===== config.mk =====
export PLATFORM = ihp-sg13g2
export DESIGN_NAME = pcm_decode_flat
export DESIGN_NICKNAME = d
export VERILOG_FILES = /design/src/rtl/pcm_decode_if.sv /design/src/rtl/pcm_decode.sv /design/src/flat_wrapper.sv
export SDC_FILE = /design/constraint.sdc
export NUM_CORES = 1
export LEC_CHECK = 0
export BUFFER_PORTS_ARGS = -buffer_cell sg13g2_buf_2
export CORE_ASPECT_RATIO = 1.1
export CORE_MARGIN = 20
export CORE_UTILIZATION = 57
export DETAILED_ROUTE_END_ITERATION = 12
export GPL_TIMING_DRIVEN = 0
export PLACE_DENSITY = 0.81
export SLEW_MARGIN = 5
export SYNTH_ARGS = -nofsm -noshare
export SYNTH_HDL_FRONTEND = slang
export SYNTH_SLANG_ARGS = --single-unit

===== constraint.sdc =====
create_clock -name clkAD -period 1.5 [get_ports clkAD]
set_clock_uncertainty 0.15 [all_clocks]
set_input_delay 0.225 -clock clkAD [delete_from_list [all_inputs] [get_ports clkAD]]
set_output_delay 0.225 -clock clkAD [all_outputs]
set_load 0.02 [all_outputs]

===== src/rtl/pcm_decode_if.sv =====
// Serial PCM code-bit input plus the valid/ready linear-sample output of the
// receive-side PCM expander.
interface pcm_decode_if;
   logic        bit_in;
   logic        bit_valid;
   logic        frame_start;
   logic        out_ready;
   logic        out_valid;
   logic [7:0]  pcm_code;
   logic [12:0] lin_out;
   logic        overrun;

   modport master (
      output bit_in, bit_valid, frame_start, out_ready,
      input  out_valid, pcm_code, lin_out, overrun
   );

   modport slave (
      input  bit_in, bit_valid, frame_start, out_ready,
      output out_valid, pcm_code, lin_out, overrun
   );
endinterface


===== src/rtl/pcm_decode.sv =====
// Receive-side PCM expander: assembles serial code bits into 8-bit words, expands
// them to 13-bit sign-magnitude samples and holds them on a valid/ready output.
module pcm_decode #(
   parameter int MSB_FIRST   = 1,
   parameter int INVERT_EVEN = 0
) (
   input  logic         clkAD,
   input  logic         reset,
   pcm_decode_if.slave  bus
);

   localparam logic [7:0] INV_MASK = (INVERT_EVEN != 0) ? 8'h55 : 8'h00;

   function automatic logic [12:0] expand(input logic [7:0] c);
      logic [2:0]  s;
      logic [3:0]  m;
      logic [11:0] mag;
      s = c[6:4];
      m = c[3:0];
      if (s == 3'd0) begin
         mag = {7'd0, m, 1'b1};
      end else begin
         mag = {6'd0, 1'b1, m, 1'b1} << (s - 3'd1);
      end
      return {c[7], mag};
   endfunction

   logic [7:0]  asm_q, asm_d;
   logic [2:0]  cnt_q, cnt_d;
   logic        done_q, done_d;
   logic [7:0]  word_q, word_d;
   logic        vld_q, vld_d;
   logic [7:0]  code_q, code_d;
   logic [12:0] lin_q, lin_d;
   logic        ovr_q, ovr_d;

   logic [2:0]  pos_cnt;
   logic [2:0]  bit_idx;

   // Assembly stage: a frame_start bit restarts the word at count 0.
   always_comb begin
      asm_d   = asm_q;
      cnt_d   = cnt_q;
      done_d  = 1'b0;
      word_d  = word_q;
      pos_cnt = (bus.bit_valid && bus.frame_start) ? 3'd0 : cnt_q;
      bit_idx = (MSB_FIRST != 0) ? (3'd7 - pos_cnt) : pos_cnt;
      if (bus.bit_valid) begin
         asm_d          = (pos_cnt == 3'd0) ? 8'h00 : asm_q;
         asm_d[bit_idx] = bus.bit_in;
         if (pos_cnt == 3'd7) begin
            done_d = 1'b1;
            word_d = asm_d ^ INV_MASK;
            cnt_d  = 3'd0;
         end else begin
            cnt_d  = pos_cnt + 3'd1;
         end
      end
   end

   // Output stage: a completed word loads unless the held one is stuck.
   always_comb begin
      vld_d  = vld_q;
      code_d = code_q;
      lin_d  = lin_q;
      ovr_d  = ovr_q;
      if (done_q) begin
         if (vld_q && !bus.out_ready) begin
            ovr_d = 1'b1;
         end else begin
            vld_d  = 1'b1;
            code_d = word_q;
            lin_d  = expand(word_q);
         end
      end else if (vld_q && bus.out_ready) begin
         vld_d = 1'b0;
      end
   end

   always_ff @(posedge clkAD) begin
      if (!reset) begin
         asm_q  <= 8'h00;
         cnt_q  <= 3'd0;
         done_q <= 1'b0;
         word_q <= 8'h00;
         vld_q  <= 1'b0;
         code_q <= 8'h00;
         lin_q  <= 13'h0000;
         ovr_q  <= 1'b0;
      end else begin
         asm_q  <= asm_d;
         cnt_q  <= cnt_d;
         done_q <= done_d;
         word_q <= word_d;
         vld_q  <= vld_d;
         code_q <= code_d;
         lin_q  <= lin_d;
         ovr_q  <= ovr_d;
      end
   end

   assign bus.out_valid = vld_q;
   assign bus.pcm_code  = code_q;
   assign bus.lin_out   = lin_q;
   assign bus.overrun   = ovr_q;

endmodule

===== src/flat_wrapper.sv =====
// flat-port wrapper written by rule: the top's interface ports become plain ports
module pcm_decode_flat 
#(
   parameter int MSB_FIRST   = 1,
   parameter int INVERT_EVEN = 0
)
  (clkAD, reset, bus_bit_in, bus_bit_valid, bus_frame_start, bus_out_ready, bus_out_valid, bus_pcm_code, bus_lin_out, bus_overrun);
  pcm_decode_if bus_i ();
  input  logic clkAD;
  input  logic reset;
  input wire logic [$bits(bus_i.bit_in)-1:0] bus_bit_in;
  input wire logic [$bits(bus_i.bit_valid)-1:0] bus_bit_valid;
  input wire logic [$bits(bus_i.frame_start)-1:0] bus_frame_start;
  input wire logic [$bits(bus_i.out_ready)-1:0] bus_out_ready;
  output wire logic [$bits(bus_i.out_valid)-1:0] bus_out_valid;
  output wire logic [$bits(bus_i.pcm_code)-1:0] bus_pcm_code;
  output wire logic [$bits(bus_i.lin_out)-1:0] bus_lin_out;
  output wire logic [$bits(bus_i.overrun)-1:0] bus_overrun;
  assign bus_i.bit_in = bus_bit_in;
  assign bus_i.bit_valid = bus_bit_valid;
  assign bus_i.frame_start = bus_frame_start;
  assign bus_i.out_ready = bus_out_ready;
  assign bus_out_valid = bus_i.out_valid;
  assign bus_pcm_code = bus_i.pcm_code;
  assign bus_lin_out = bus_i.lin_out;
  assign bus_overrun = bus_i.overrun;
  pcm_decode #(.MSB_FIRST(MSB_FIRST), .INVERT_EVEN(INVERT_EVEN)) u_core (.clkAD(clkAD), .reset(reset), .bus(bus_i));
endmodule

Yosys cells after proc, flatten, opt, wreduce, memory -nomap -nowiden
Cells that the tools add are included.

$add $sub $neg: 3. $mul: 0. Div/mod/pow operators: 0. $lt $le $gt $ge: 2. Equality and inequality tests: 2. Shift operators: 1. Muxes and demuxes: 11. Bitwise gates (word level): 1. Reductions and logical operators: 13.

Operator list (number): 12-bit two-way mux (1); 6-bit by 3-bit left shift with 12-bit output (1); 2-bit AND reduction (5); 8-bit bitwise mux (1); 8-bit two-way mux (1); 3-bit logical NOT (2); 3-bit two-way mux (2); 1-bit two-way mux (5); 1-bit logical AND (4); 3-bit by 4-bit less-than comparator with 1-bit output, second input constant (1); 3-bit by 1-bit adder with 3-bit output, second input constant (1); 1-bit demux with 3-bit select (1); 3-bit equality test, second input constant (1); 3-bit by 1-bit >= comparator with 1-bit output, second input constant (1); 3-bit by 1-bit subtractor with 3-bit output, second input constant (1); 3-bit subtractor, first input constant (1); 2-bit inequality test, second input constant (1); 2-bit nonzero test (1); 1-bit logical NOT (1); 1-bit inverter (1).

Register bits: 43. Latch bits: 0. Bits in writable memories: 0. Bits in read-only memories: 0. Input port bits: 6. Output and inout bits: 23. Logic and storage cells: 41. Memories: 0.

Longest topological paths before layout
Gate-level depths: netlist of the first run.

Depth after elaboration: 8. Depth in mapped cells: 6.

Worst setup path after synthesis of the first run
OpenSTA, ideal clock, no wires.

Kind: in2reg. Start point: input port bus_frame_start. End point: register u_core.word_q[5]. Setup time: 117 ps. Arrival: 828 ps. Slack: 405 ps. Stages on the path: 5. Path through: nand3b_1 > buf_4 > nor2_2 > mux2_1 > and2_1.

Word-level cells in the longest chain between the ends: 8. Elaborated cells between the ends (all ways): 13.

Ends and longest elaborated chain: start: declaration (line flat_wrapper.sv:13) `input wire logic [$bits(bus_i.frame_start)-1:0] bus_frame_start;`; 1-bit logical AND * (line pcm_decode.sv:46) `pos_cnt = (bus.bit_valid && bus.frame_start) ? 3'd0 : cnt_q;`; 3-bit two-way mux * (line pcm_decode.sv:46); 3-bit subtractor (line pcm_decode.sv:47) `bit_idx = (MSB_FIRST != 0) ? (3'd7 - pos_cnt) : pos_cnt;`; 3-bit by 4-bit less-than comparator with 1-bit output (not written as such) or 3-bit by 1-bit >= comparator with 1-bit output (tied branches) (line pcm_decode.sv:50) `asm_d[bit_idx] = bus.bit_in;`; 1-bit logical AND (not written as such) (line pcm_decode.sv:50); 1-bit two-way mux (not written as such) (line pcm_decode.sv:50); 1-bit demux with 3-bit select (line pcm_decode.sv:50); 8-bit bitwise mux (line pcm_decode.sv:50); end signal: assignment (line pcm_decode.sv:94) `word_q <= word_d;`; end: declaration (line pcm_decode.sv:31) `logic [7:0] word_q, word_d;`.

Mark *: on every way between the ends. The rest lies on a longest branch, timed or not. A chain may end at the register's enable or synchronous reset.

Worst setup path after layout of the first run
Start point: register u_core.cnt_q[0]. End point: register u_core.word_q[5].

Word-level cells in the longest chain between the ends: 7. Elaborated cells between the ends (all ways): 12.

Ends and longest elaborated chain: start: declaration (line pcm_decode.sv:29) `logic [2:0] cnt_q, cnt_d;`; start signal: assignment (line pcm_decode.sv:92) `cnt_q <= cnt_d;`; 3-bit two-way mux * (line pcm_decode.sv:46); 3-bit subtractor (line pcm_decode.sv:47); 3-bit by 4-bit less-than comparator with 1-bit output (not written as such) or 3-bit by 1-bit >= comparator with 1-bit output (tied branches) (line pcm_decode.sv:50); 1-bit logical AND (not written as such) (line pcm_decode.sv:50); 1-bit two-way mux (not written as such) (line pcm_decode.sv:50); 1-bit demux with 3-bit select (line pcm_decode.sv:50); 8-bit bitwise mux (line pcm_decode.sv:50).

Marked as above.

==> results.sh, run 1 <==
export IMPL_status="completed"
export IMPL_antenna_cells=0
export IMPL_swShare=0.154
export IMPL_fin_crit_ns=1.41
export IMPL_cts_made_buffers=9
export IMPL_grt_max_degree=9
export IMPL_final_antenna_net_count=0
export IMPL_hold_slack_ns=0.0676
export IMPL_clk_latency_ns=0.22
export IMPL_start_kind="register"
export IMPL_internal_power_mw=1.74
export IMPL_crit_arrival_ns=1.38
export IMPL_grtUsageTotal=0.0774
export IMPL_criticalPathCategory="register to register"
export IMPL_dp_hpwl_um=6380
export IMPL_row_count=22
export IMPL_dieArea_um2=15100
export IMPL_irDropWorstVdd_v=0.00906
export IMPL_crit_path_max_fanout=8
export IMPL_tritoncts="done"
export IMPL_antenna_found_initial=0
export IMPL_drt_iter0_drc=147
export IMPL_grt_pass1_vias=1951
export IMPL_htreeDepth=3
export IMPL_area_growth_pct=22.4
export IMPL_synth_area_um2=3930
export IMPL_ys_seq_area_frac=0.511
export IMPL_nWellTaps=0
export IMPL_post_route_cells_drive_above_1_share=0.148
export IMPL_postCtsHoldBufs=0
export IMPL_slew_violations=0
export IMPL_max_freq_ghz=0.707
export IMPL_drv_fanout=0
export IMPL_ys_types=28
export IMPL_gp_congestion=0.483
export IMPL_period_share=0.942
export IMPL_clkPwrFrac=0.240
export IMPL_die_h_um=127
export IMPL_drc_errors=0
export IMPL_cts_root_buf="buf_4"
export IMPL_start_util=0.600
export IMPL_io_pins=29
export IMPL_vias_per_cell=5.74
export IMPL_port_buffers=28
export IMPL_p_leak_nw=123
export IMPL_clockBufferDepth=2
export IMPL_hold_viol=0
export IMPL_totalWireLength_um=8170
export IMPL_nets=359
export IMPL_grt_pass1_wl_um=12700
export IMPL_crit_path_end_kind="register"
export IMPL_maxCapViolCount=0
export IMPL_wl_per_cell_um=22.8
export IMPL_dr_total_vias=2054
export IMPL_syn_inst=253
export IMPL_p_seq_frac=0.722
export IMPL_grt_setup_unrepaired="false"
export IMPL_clock_sinks=41
export IMPL_die_w_um=119
export IMPL_cellPowerDensity_nw_per_um2=428
export IMPL_combPwrFrac=0.039
export IMPL_synth_warning_count=1
export IMPL_fin_area_um2=4810
export IMPL_postPlaceCellArea_um2=4620
export IMPL_setup_viol=0
export IMPL_yosys_register_bits=41
export IMPL_most_common_layout_cells="dfrbpq_1 (41), tiehi (41), buf_2 (40)"
export IMPL_switching_power_mw=0.316
export IMPL_relSlewSlack=0.918
export IMPL_hold_class="input pin to register"
export IMPL_drt_pass1_iterations=4
export IMPL_core_um2=6550
export IMPL_clkTransAtPathRegs_ns=0.05
export IMPL_grt_overflow=0
export IMPL_synth_area_per_cell_um2=15.5
export IMPL_worst_pin_slew_ns=0.207
export IMPL_crit_required_ns=1.46
export IMPL_ys_flop_type="dfrbpq_1"
## cell families (layout without fill, tap and decap cells)
kind of cell    after synthesis  after routing  share of synthesized area
compound gates               73             73                      0.176
flops                        41             41                      0.511
mux                           6              6                     0.0277
buf+inv                      32             97                     0.0642
xor+xnor                      1              1                    0.00370
simple gates                 99             99                      0.215
other cells                   1             41                    0.00185
## layout make-up
type / instances / area [µm²]
multi-input cells: 179 / 1660
tie cells: 41 / 298
plain buffers: 21 / 192
repair buffers: 49 / 419
inverters: 11 / 59.9
clock inverters: 7 / 38.1
clock buffers: 9 / 131
fillers: 335 / 1740
flip-flops and latches: 41 / 2010
## power groups by stage
| stage | sequential [mW] | clock [mW] | combinational [mW] |
|---|---|---|---|
| 4_1_cts | 1.48 | 0.508 | 0.0763 |
| 3_5_place_dp | 1.50 | 0 | 0.0760 |
| 5_1_grt | 1.48 | 0.547 | 0.0884 |
| 6_report | 1.48 | 0.493 | 0.0794 |
| 3_3_place_gp | 1.50 | 0 | 0.0686 |
| 2_1_floorplan | 1.50 | 0 | 0.0508 |
## registers in the layout, indices dropped and copies added, names as in the netlist
register	flops
u_core.cnt_q	3
u_core.bus.overrun	1
u_core.bus.out_valid	1
u_core.bus.lin_out	13
u_core.done_q	1
u_core.asm_q	7
u_core.bus.pcm_code	7
u_core.word_q	8
## metrics by stage
stage / power [mW] / cells / utilization / setup slack (ns) / setup TNS, ns
global route: 2.12 / 358 / 0.734 / 0.00359 / 0
floorplan: 1.55 / 293 / - / 0.405 / 0
CTS: 2.07 / 358 / 0.733 / 0.00318 / 0
global placement: 1.57 / 321 / 0.683 / 0.256 / 0
finish: 2.06 / 358 / 0.734 / 0.0863 / 0
detailed placement: 1.58 / 342 / 0.706 / -0.0671 / -0.358
## what timing repair did
| action | CTS | global route |
|---|---|---|
| setup buffers | 0 | 0 |
| endpoints found under the setup margin | 4 | 13 |
| resized for setup | 2 | 3 |
## layer usage
| layer | vias up | part of all wire | wire [µm] | global-route usage |
|---|---|---|---|---|
| Metal1 | 1055 | - | - | - |
| Metal2 | 896 | 0.54 | 4440 | 0.231 |
| Metal3 | 101 | 0.38 | 3090 | 0.0966 |
| Metal4 | 2 | 0.076 | 619 | 0.000962 |
| Metal5 | - | 0.0027 | 22 | 0 |
## Yosys cell counts (2+ instances only)
cell      number  area share
a21o_1         2      0.0065
inv_1         11       0.015
a22oi_1        7       0.019
nand3b_1       4       0.013
nor2b_1        8       0.018
nand3_1       12       0.028
or4_1          2      0.0074
a221oi_1       2      0.0074
buf_1         10       0.018
a21oi_1       35       0.081
nand2b_1       6       0.014
nand4_1        2      0.0055
dfrbpq_1      41        0.51
nor3_1         2      0.0046
o21ai_1       27       0.062
nor2_1        18       0.033
and2_1         4      0.0092
mux2_1         6       0.028
nand2_1       34       0.063
buf_2          9       0.021
or2_1          4      0.0092
## worst paths after layout
| path | to | slack (ns) | from | cells after the start |
|---|---|---|---|---|
| max reg2reg | u_core.word_q[5]$_SDFFE_PN0P_ | 0.09 | u_core.cnt_q[0]$_SDFFE_PN0P_ | 7 |
| max | u_core.word_q[5]$_SDFFE_PN0P_ | 0.09 | u_core.cnt_q[0]$_SDFFE_PN0P_ | 7 |
| min | u_core.bus.lin_out[5]$_SDFFE_PN0P_ | 0.07 | reset | 3 |
| min reg2reg | u_core.bus.overrun$_SDFFE_PN0P_ | 0.14 | u_core.bus.overrun$_SDFFE_PN0P_ | 2 |
## worst max-delay path, stage by stage (launching register included)
cell	delay [ns]
dfrbpq_1	0.26
nand3b_1	0.11
buf_4	0.10
buf_1	0.15
nor2_2	0.14
buf_4	0.16
mux2_1	0.17
and2_1	0.08
No activity file was read; power rests on OpenSTA's default activity.
==> inputs of run 2 (changes only) <==
ABC_AREA = 1   (was default)
CORE_UTILIZATION = 55   (was 57)
PLACE_DENSITY = 0.78   (was 0.81)
==> run 2 against run 1 <==
Compared with the run above: worst hold slack lost 0.016 ns; sequential share of layout area up 1.1 points; non-clock buffer count shrank 18; worst setup slack improved by 0.070 ns; global-route usage is 1.0 points lower; wire length decreased by 12%; critical path depth grew 2; fmax grew 5.2%; die area grew 3.7%; combinational power up 37%; critical endpoint is now u_core.bus.lin_out[6]$_SDFFE_PN0P_.
==> results.sh, run 2 <==
export IMPL_status="completed"
export IMPL_wirelength_metal2_um=3730
export IMPL_nets=370
export IMPL_gp_congestion=0.483
export IMPL_largest_reg_flops=13
export IMPL_synth_warning_count=1
export IMPL_most_common_layout_cells="dfrbpq_1 (42), tiehi (42), a21oi_1 (39)"
export IMPL_post_route_cells_drive_above_1_share=0.149
export IMPL_clockBufferDepth=2
export IMPL_stdcell_count=368
export IMPL_fin_crit_ns=1.34
export IMPL_drv_fanout=0
export IMPL_p_leak_nw=142
export IMPL_start_util=0.593
export IMPL_antenna_found_initial=0
export IMPL_port_buffers=26
export IMPL_dp_hpwl_um=5550
export IMPL_htreeDepth=3
export IMPL_place_inst=353
export IMPL_ys_seq_area_frac=0.515
export IMPL_irDropWorstVdd_v=0.00563
export IMPL_tritoncts="done"
export IMPL_cts_made_buffers=9
export IMPL_nWellTaps=0
export IMPL_yosysMostFrequentCell="dfrbpq_1"
export IMPL_vias_per_cell=5.40
export IMPL_maxCapViolCount=0
export IMPL_cts_setup_buffers=0
export IMPL_hold_class="input pin to register"
export IMPL_setup_tns_ns=0
export IMPL_area_growth_pct=19.9
export IMPL_dieArea_um2=15700
export IMPL_synth_area_um2=4000
export IMPL_wl_per_cell_um=19.4
export IMPL_cellPowerDensity_nw_per_um2=448
export IMPL_wl_metal4_um=287
export IMPL_total_power_mw=2.15
export IMPL_dr_total_vias=1987
export IMPL_start_kind="register"
export IMPL_fin_area_um2=4790
export IMPL_synth_top_area_frac=0.515
export IMPL_period_share=0.896
export IMPL_hold_viol=0
export IMPL_clk_latency_ns=0.24
export IMPL_drc_errors=0
export IMPL_die_w_um=121
export IMPL_regArea_um2=2060
export IMPL_crit_required_ns=1.46
export IMPL_n_fill_cell=341
export IMPL_io_pins=29
export IMPL_multi_input_area_um2=1630
export IMPL_postCtsHoldBufs=0
export IMPL_core_um2=6750
export IMPL_grtUsageTotal=0.0669
export IMPL_crit_path_max_fanout=8
export IMPL_clkTransAtPathRegs_ns=0.04
export IMPL_postCtsResizedCells=0
export IMPL_grt_max_degree=9
export IMPL_postPlaceCellArea_um2=4630
export IMPL_syn_inst=273
export IMPL_criticalPathCategory="register to register"
export IMPL_drt_pass1_iterations=4
export IMPL_final_antenna_net_count=0
export IMPL_row_count=22
export IMPL_yosys_register_bits=42
export IMPL_ys_flop_type="dfrbpq_1"
export IMPL_cts_root_buf="buf_4"
export IMPL_grt_overflow=0
export IMPL_max_freq_ghz=0.744
export IMPL_relSlewSlack=0.899
export IMPL_die_h_um=129
export IMPL_crit_arrival_ns=1.31
export IMPL_wl_metal3_um=3130
export IMPL_drt_iter0_drc=125
export IMPL_fin_ws_ns=0.156
export IMPL_crit_path_end_kind="register"
export IMPL_clock_sinks=42
export IMPL_grt_pass1_wl_um=11300
export IMPL_antenna_cells=0
export IMPL_setup_viol=0
export IMPL_worst_pin_slew_ns=0.252
export IMPL_grt_pass1_vias=1973
export IMPL_grt_setup_unrepaired="false"
export IMPL_synth_area_leaders="dfrbpq_1 (51%), a21oi_1 (8.8%), o21ai_1 (7.3%)"
export IMPL_synth_area_per_cell_um2=14.6
export IMPL_synth_largest_area_cell="dfrbpq_1"
export IMPL_ys_types=23
export IMPL_slew_violations=0
export IMPL_pre_cts_ws_ns=-0.134
export IMPL_synth_top_cells_by_count="dfrbpq_1 (42), a21oi_1 (39), nand2_1 (34), o21ai_1 (32), inv_1 (29)"
export IMPL_totalWireLength_um=7150
## run 2: cell types whose count changed after synthesis, sizes merged, moves of 6 or more
cell   previous run  this run
nand2            34        43
nor3              2         9
mux2              6         0
buf              21        13
inv              11        31
nor2b             8        14
## run 2: path summary, 6_finish.rpt
kind / from / endpoint / slack, ns / cells past startpoint
hold / removal: bus_bit_valid / u_core.asm_q[5]$_SDFFE_PN0P_ / 0.05 / 3
hold reg to reg: u_core.bus.pcm_code[5]$_SDFFE_PN0P_ / u_core.bus.pcm_code[5]$_SDFFE_PN0P_ / 0.14 / 2
setup / recovery: u_core.bus.out_valid$_SDFFE_PN0P_ / u_core.bus.lin_out[6]$_SDFFE_PN0P_ / 0.16 / 9
setup reg to reg: u_core.bus.out_valid$_SDFFE_PN0P_ / u_core.bus.lin_out[6]$_SDFFE_PN0P_ / 0.16 / 9
## run 2: area by class of cell
type,instances,share of cell area
repair buffers,39,0.0696
clock inverters,6,0.00681
plain buffers,13,0.0276
multi-input cells,186,0.339
clock buffers,9,0.0273
inverters,31,0.0367
flip-flops and latches,42,0.429
tie cells,42,0.0636
## run 2: logic make-up (layout without fill, tap and decap cells)
| kind of cell | Yosys count | count (layout) | share of synthesized area |
|---|---|---|---|
| other cells | 1 | 42 | 0.00181 |
| flops | 42 | 42 | 0.515 |
| compound gates | 75 | 75 | 0.173 |
| xor+xnor | 1 | 1 | 0.00363 |
| buf+inv | 44 | 98 | 0.0771 |
| simple gates | 110 | 110 | 0.230 |
## run 2: layer usage
metal	vias to the layer above	GRT usage	share of wire
Metal5	-	0	0
Metal4	0	0	0.040
Metal3	44	0.103	0.44
Metal2	870	0.173	0.52
Metal1	1073	-	-
## run 2: critical path: stages, from the launching register on
cell	delay, ns
dfrbpq_1	0.19
nand2_1	0.06
nand2_2	0.08
buf_1	0.15
inv_1	0.07
buf_2	0.09
buf_1	0.17
nand3_1	0.12
nor2b_1	0.09
nor2_1	0.05
## run 2: power breakdown
group / internal, mW / total [mW] / switching (mW)
Combinational: 0.0357 / 0.109 / 0.0736
Sequential: 1.53 / 1.54 / 0.0101
Clock: 0.232 / 0.494 / 0.262
## run 2: stage by stage
step	hold WS, ns	util
global route	0.0476	0.711
CTS	0.0417	0.710
global placement	0.129	0.672
detailed placement	0.130	0.686
finish	0.0511	0.711
floorplan	0.139	-
==> inputs of run 3 (changes only) <==
BUFFER_PORTS_ARGS = default   (was -buffer_cell sg13g2_buf_2)
DONT_BUFFER_PORTS = 1   (was default)
PLACE_DENSITY = 0.73   (was 0.78)
RECOVER_POWER = 100   (was default)
==> run 3 against run 2 <==
Compared with the run above: final area is 5.5% lower; power is 0.36% lower; via count is 6.5% lower; non-clock buffer count is 26 lower; clock-buffer cell count stayed put; sequential share of layout area is 2.5 points higher; critical path type unchanged; critical endpoint is now u_core.bus.lin_out[4]$_SDFFE_PN0P_; largest power group unchanged.
==> results.sh, run 3 (synthesis results as in run 2) <==
export IMPL_grtUsageTotal=0.0642
export IMPL_grt_pass1_vias=1858
export IMPL_cts_root_buf="buf_4"
export IMPL_dr_total_vias=1858
export IMPL_maxCapViolCount=0
export IMPL_row_count=22
export IMPL_gp_congestion=0.482
export IMPL_nets=344
export IMPL_drc_errors=0
export IMPL_post_route_cells_drive_above_1_share=0.0731
export IMPL_clockBufferDepth=2
export IMPL_max_freq_ghz=0.722
export IMPL_criticalPathCategory="register to register"
export IMPL_clock_sinks=42
export IMPL_slew_violations=0
export IMPL_core_um2=6750
export IMPL_hold_slack_ns=0.00553
export IMPL_htreeDepth=3
export IMPL_drt_iter0_drc=120
export IMPL_wl_per_cell_um=20.1
export IMPL_antenna_cells=0
export IMPL_area_growth_pct=13.3
export IMPL_period_share=0.923
export IMPL_dp_hpwl_um=5470
export IMPL_start_util=0.593
export IMPL_cts_setup_buffers=0
export IMPL_port_buffers=0
export IMPL_nWellTaps=0
export IMPL_die_w_um=121
export IMPL_worst_pin_slew_ns=0.260
export IMPL_crit_required_ns=1.45
export IMPL_postCtsResizedCells=0
export IMPL_total_power_mw=2.14
export IMPL_irDropWorstVdd_v=0.00367
export IMPL_stdcell_count=342
export IMPL_vias_per_cell=5.43
export IMPL_cts_made_buffers=9
export IMPL_start_kind="register"
export IMPL_postCtsHoldBufs=0
export IMPL_clk_latency_ns=0.23
export IMPL_grt_max_degree=9
export IMPL_io_pins=29
export IMPL_antenna_found_initial=0
export IMPL_dieArea_um2=15700
export IMPL_setup_viol=0
export IMPL_place_inst=327
export IMPL_p_leak_nw=151
export IMPL_postPlaceCellArea_um2=4390
export IMPL_most_common_layout_cells="dfrbpq_1 (42), tiehi (42), a21oi_1 (39)"
export IMPL_tritoncts="done"
export IMPL_clkTransAtPathRegs_ns=0.04
export IMPL_status="completed"
export IMPL_final_antenna_net_count=0
export IMPL_die_h_um=129
export IMPL_totalWireLength_um=6860
export IMPL_grt_setup_unrepaired="false"
export IMPL_fin_area_um2=4530
export IMPL_drv_fanout=0
export IMPL_grt_pass1_wl_um=11000
export IMPL_crit_path_end_kind="register"
export IMPL_largest_reg_flops=13
export IMPL_grt_overflow=0
export IMPL_crit_path_max_fanout=8
export IMPL_cellPowerDensity_nw_per_um2=472
export IMPL_fin_crit_ns=1.38
export IMPL_relSlewSlack=0.896
export IMPL_hold_class="input pin to register"
export IMPL_crit_arrival_ns=1.34
export IMPL_drt_pass1_iterations=4
export IMPL_hold_viol=0
[run 3: path summary, 6_finish.rpt]
path | slack [ns] | startpoint | endpoint | cells after the start
setup reg to reg | 0.12 | u_core.word_q[4]$_SDFFE_PN0P_ | u_core.bus.lin_out[4]$_SDFFE_PN0P_ | 8
hold reg to reg | 0.17 | u_core.done_q$_SDFF_PN0_ | u_core.bus.overrun$_SDFFE_PN0P_ | 2
setup / recovery | 0.12 | u_core.word_q[4]$_SDFFE_PN0P_ | u_core.bus.lin_out[4]$_SDFFE_PN0P_ | 8
hold / removal | 0.006 | bus_out_ready | u_core.bus.overrun$_SDFFE_PN0P_ | 3
[run 3: area by class of cell]
class / count / area [µm²]
clock buffers: 9 / 131
repair buffers: 13 / 102
fillers: 358 / 2210
tie cells: 42 / 305
clock inverters: 6 / 32.7
plain buffers: 13 / 114
flip-flops and latches: 42 / 2060
multi-input cells: 186 / 1610
inverters: 31 / 176
[run 3: layer usage]
metal,up-vias,part of all wire,wire [µm],GRT usage
Metal3,44,0.43,2950,0.0980
Metal2,792,0.53,3670,0.166
Metal4,0,0.036,250,0.00154
Metal5,-,0,0,0
Metal1,1022,-,-,-
[run 3: report_power, final]
| group | internal, mW | switching (mW) |
|---|---|---|
| Clock | 0.233 | 0.263 |
| Combinational | 0.0304 | 0.0704 |
| Sequential | 1.53 | 0.0103 |
| Total | 1.80 | 0.343 |
[run 3: per-stage QoR]
| stage | setup TNS (ns) | util | setup WS (ns) |
|---|---|---|---|
| finish | 0 | 0.672 | 0.116 |
| global route | 0 | 0.672 | 0.00329 |
| CTS | 0 | 0.675 | 0.0268 |
| detailed placement | -0.999 | 0.651 | -0.152 |
| global placement | 0 | 0.637 | 0.249 |
| floorplan | 0 | - | 0.426 |
[run 3: worst max-delay path: stages (launching register included)]
cell and delay (ns):
dfrbpq_1 0.18, dlygate4sd1_1 0.17, buf_1 0.14, nand2_1 0.09, inv_1 0.07, nor2_1 0.16
nand2_1 0.10, a21o_1 0.14, a21oi_1 0.07
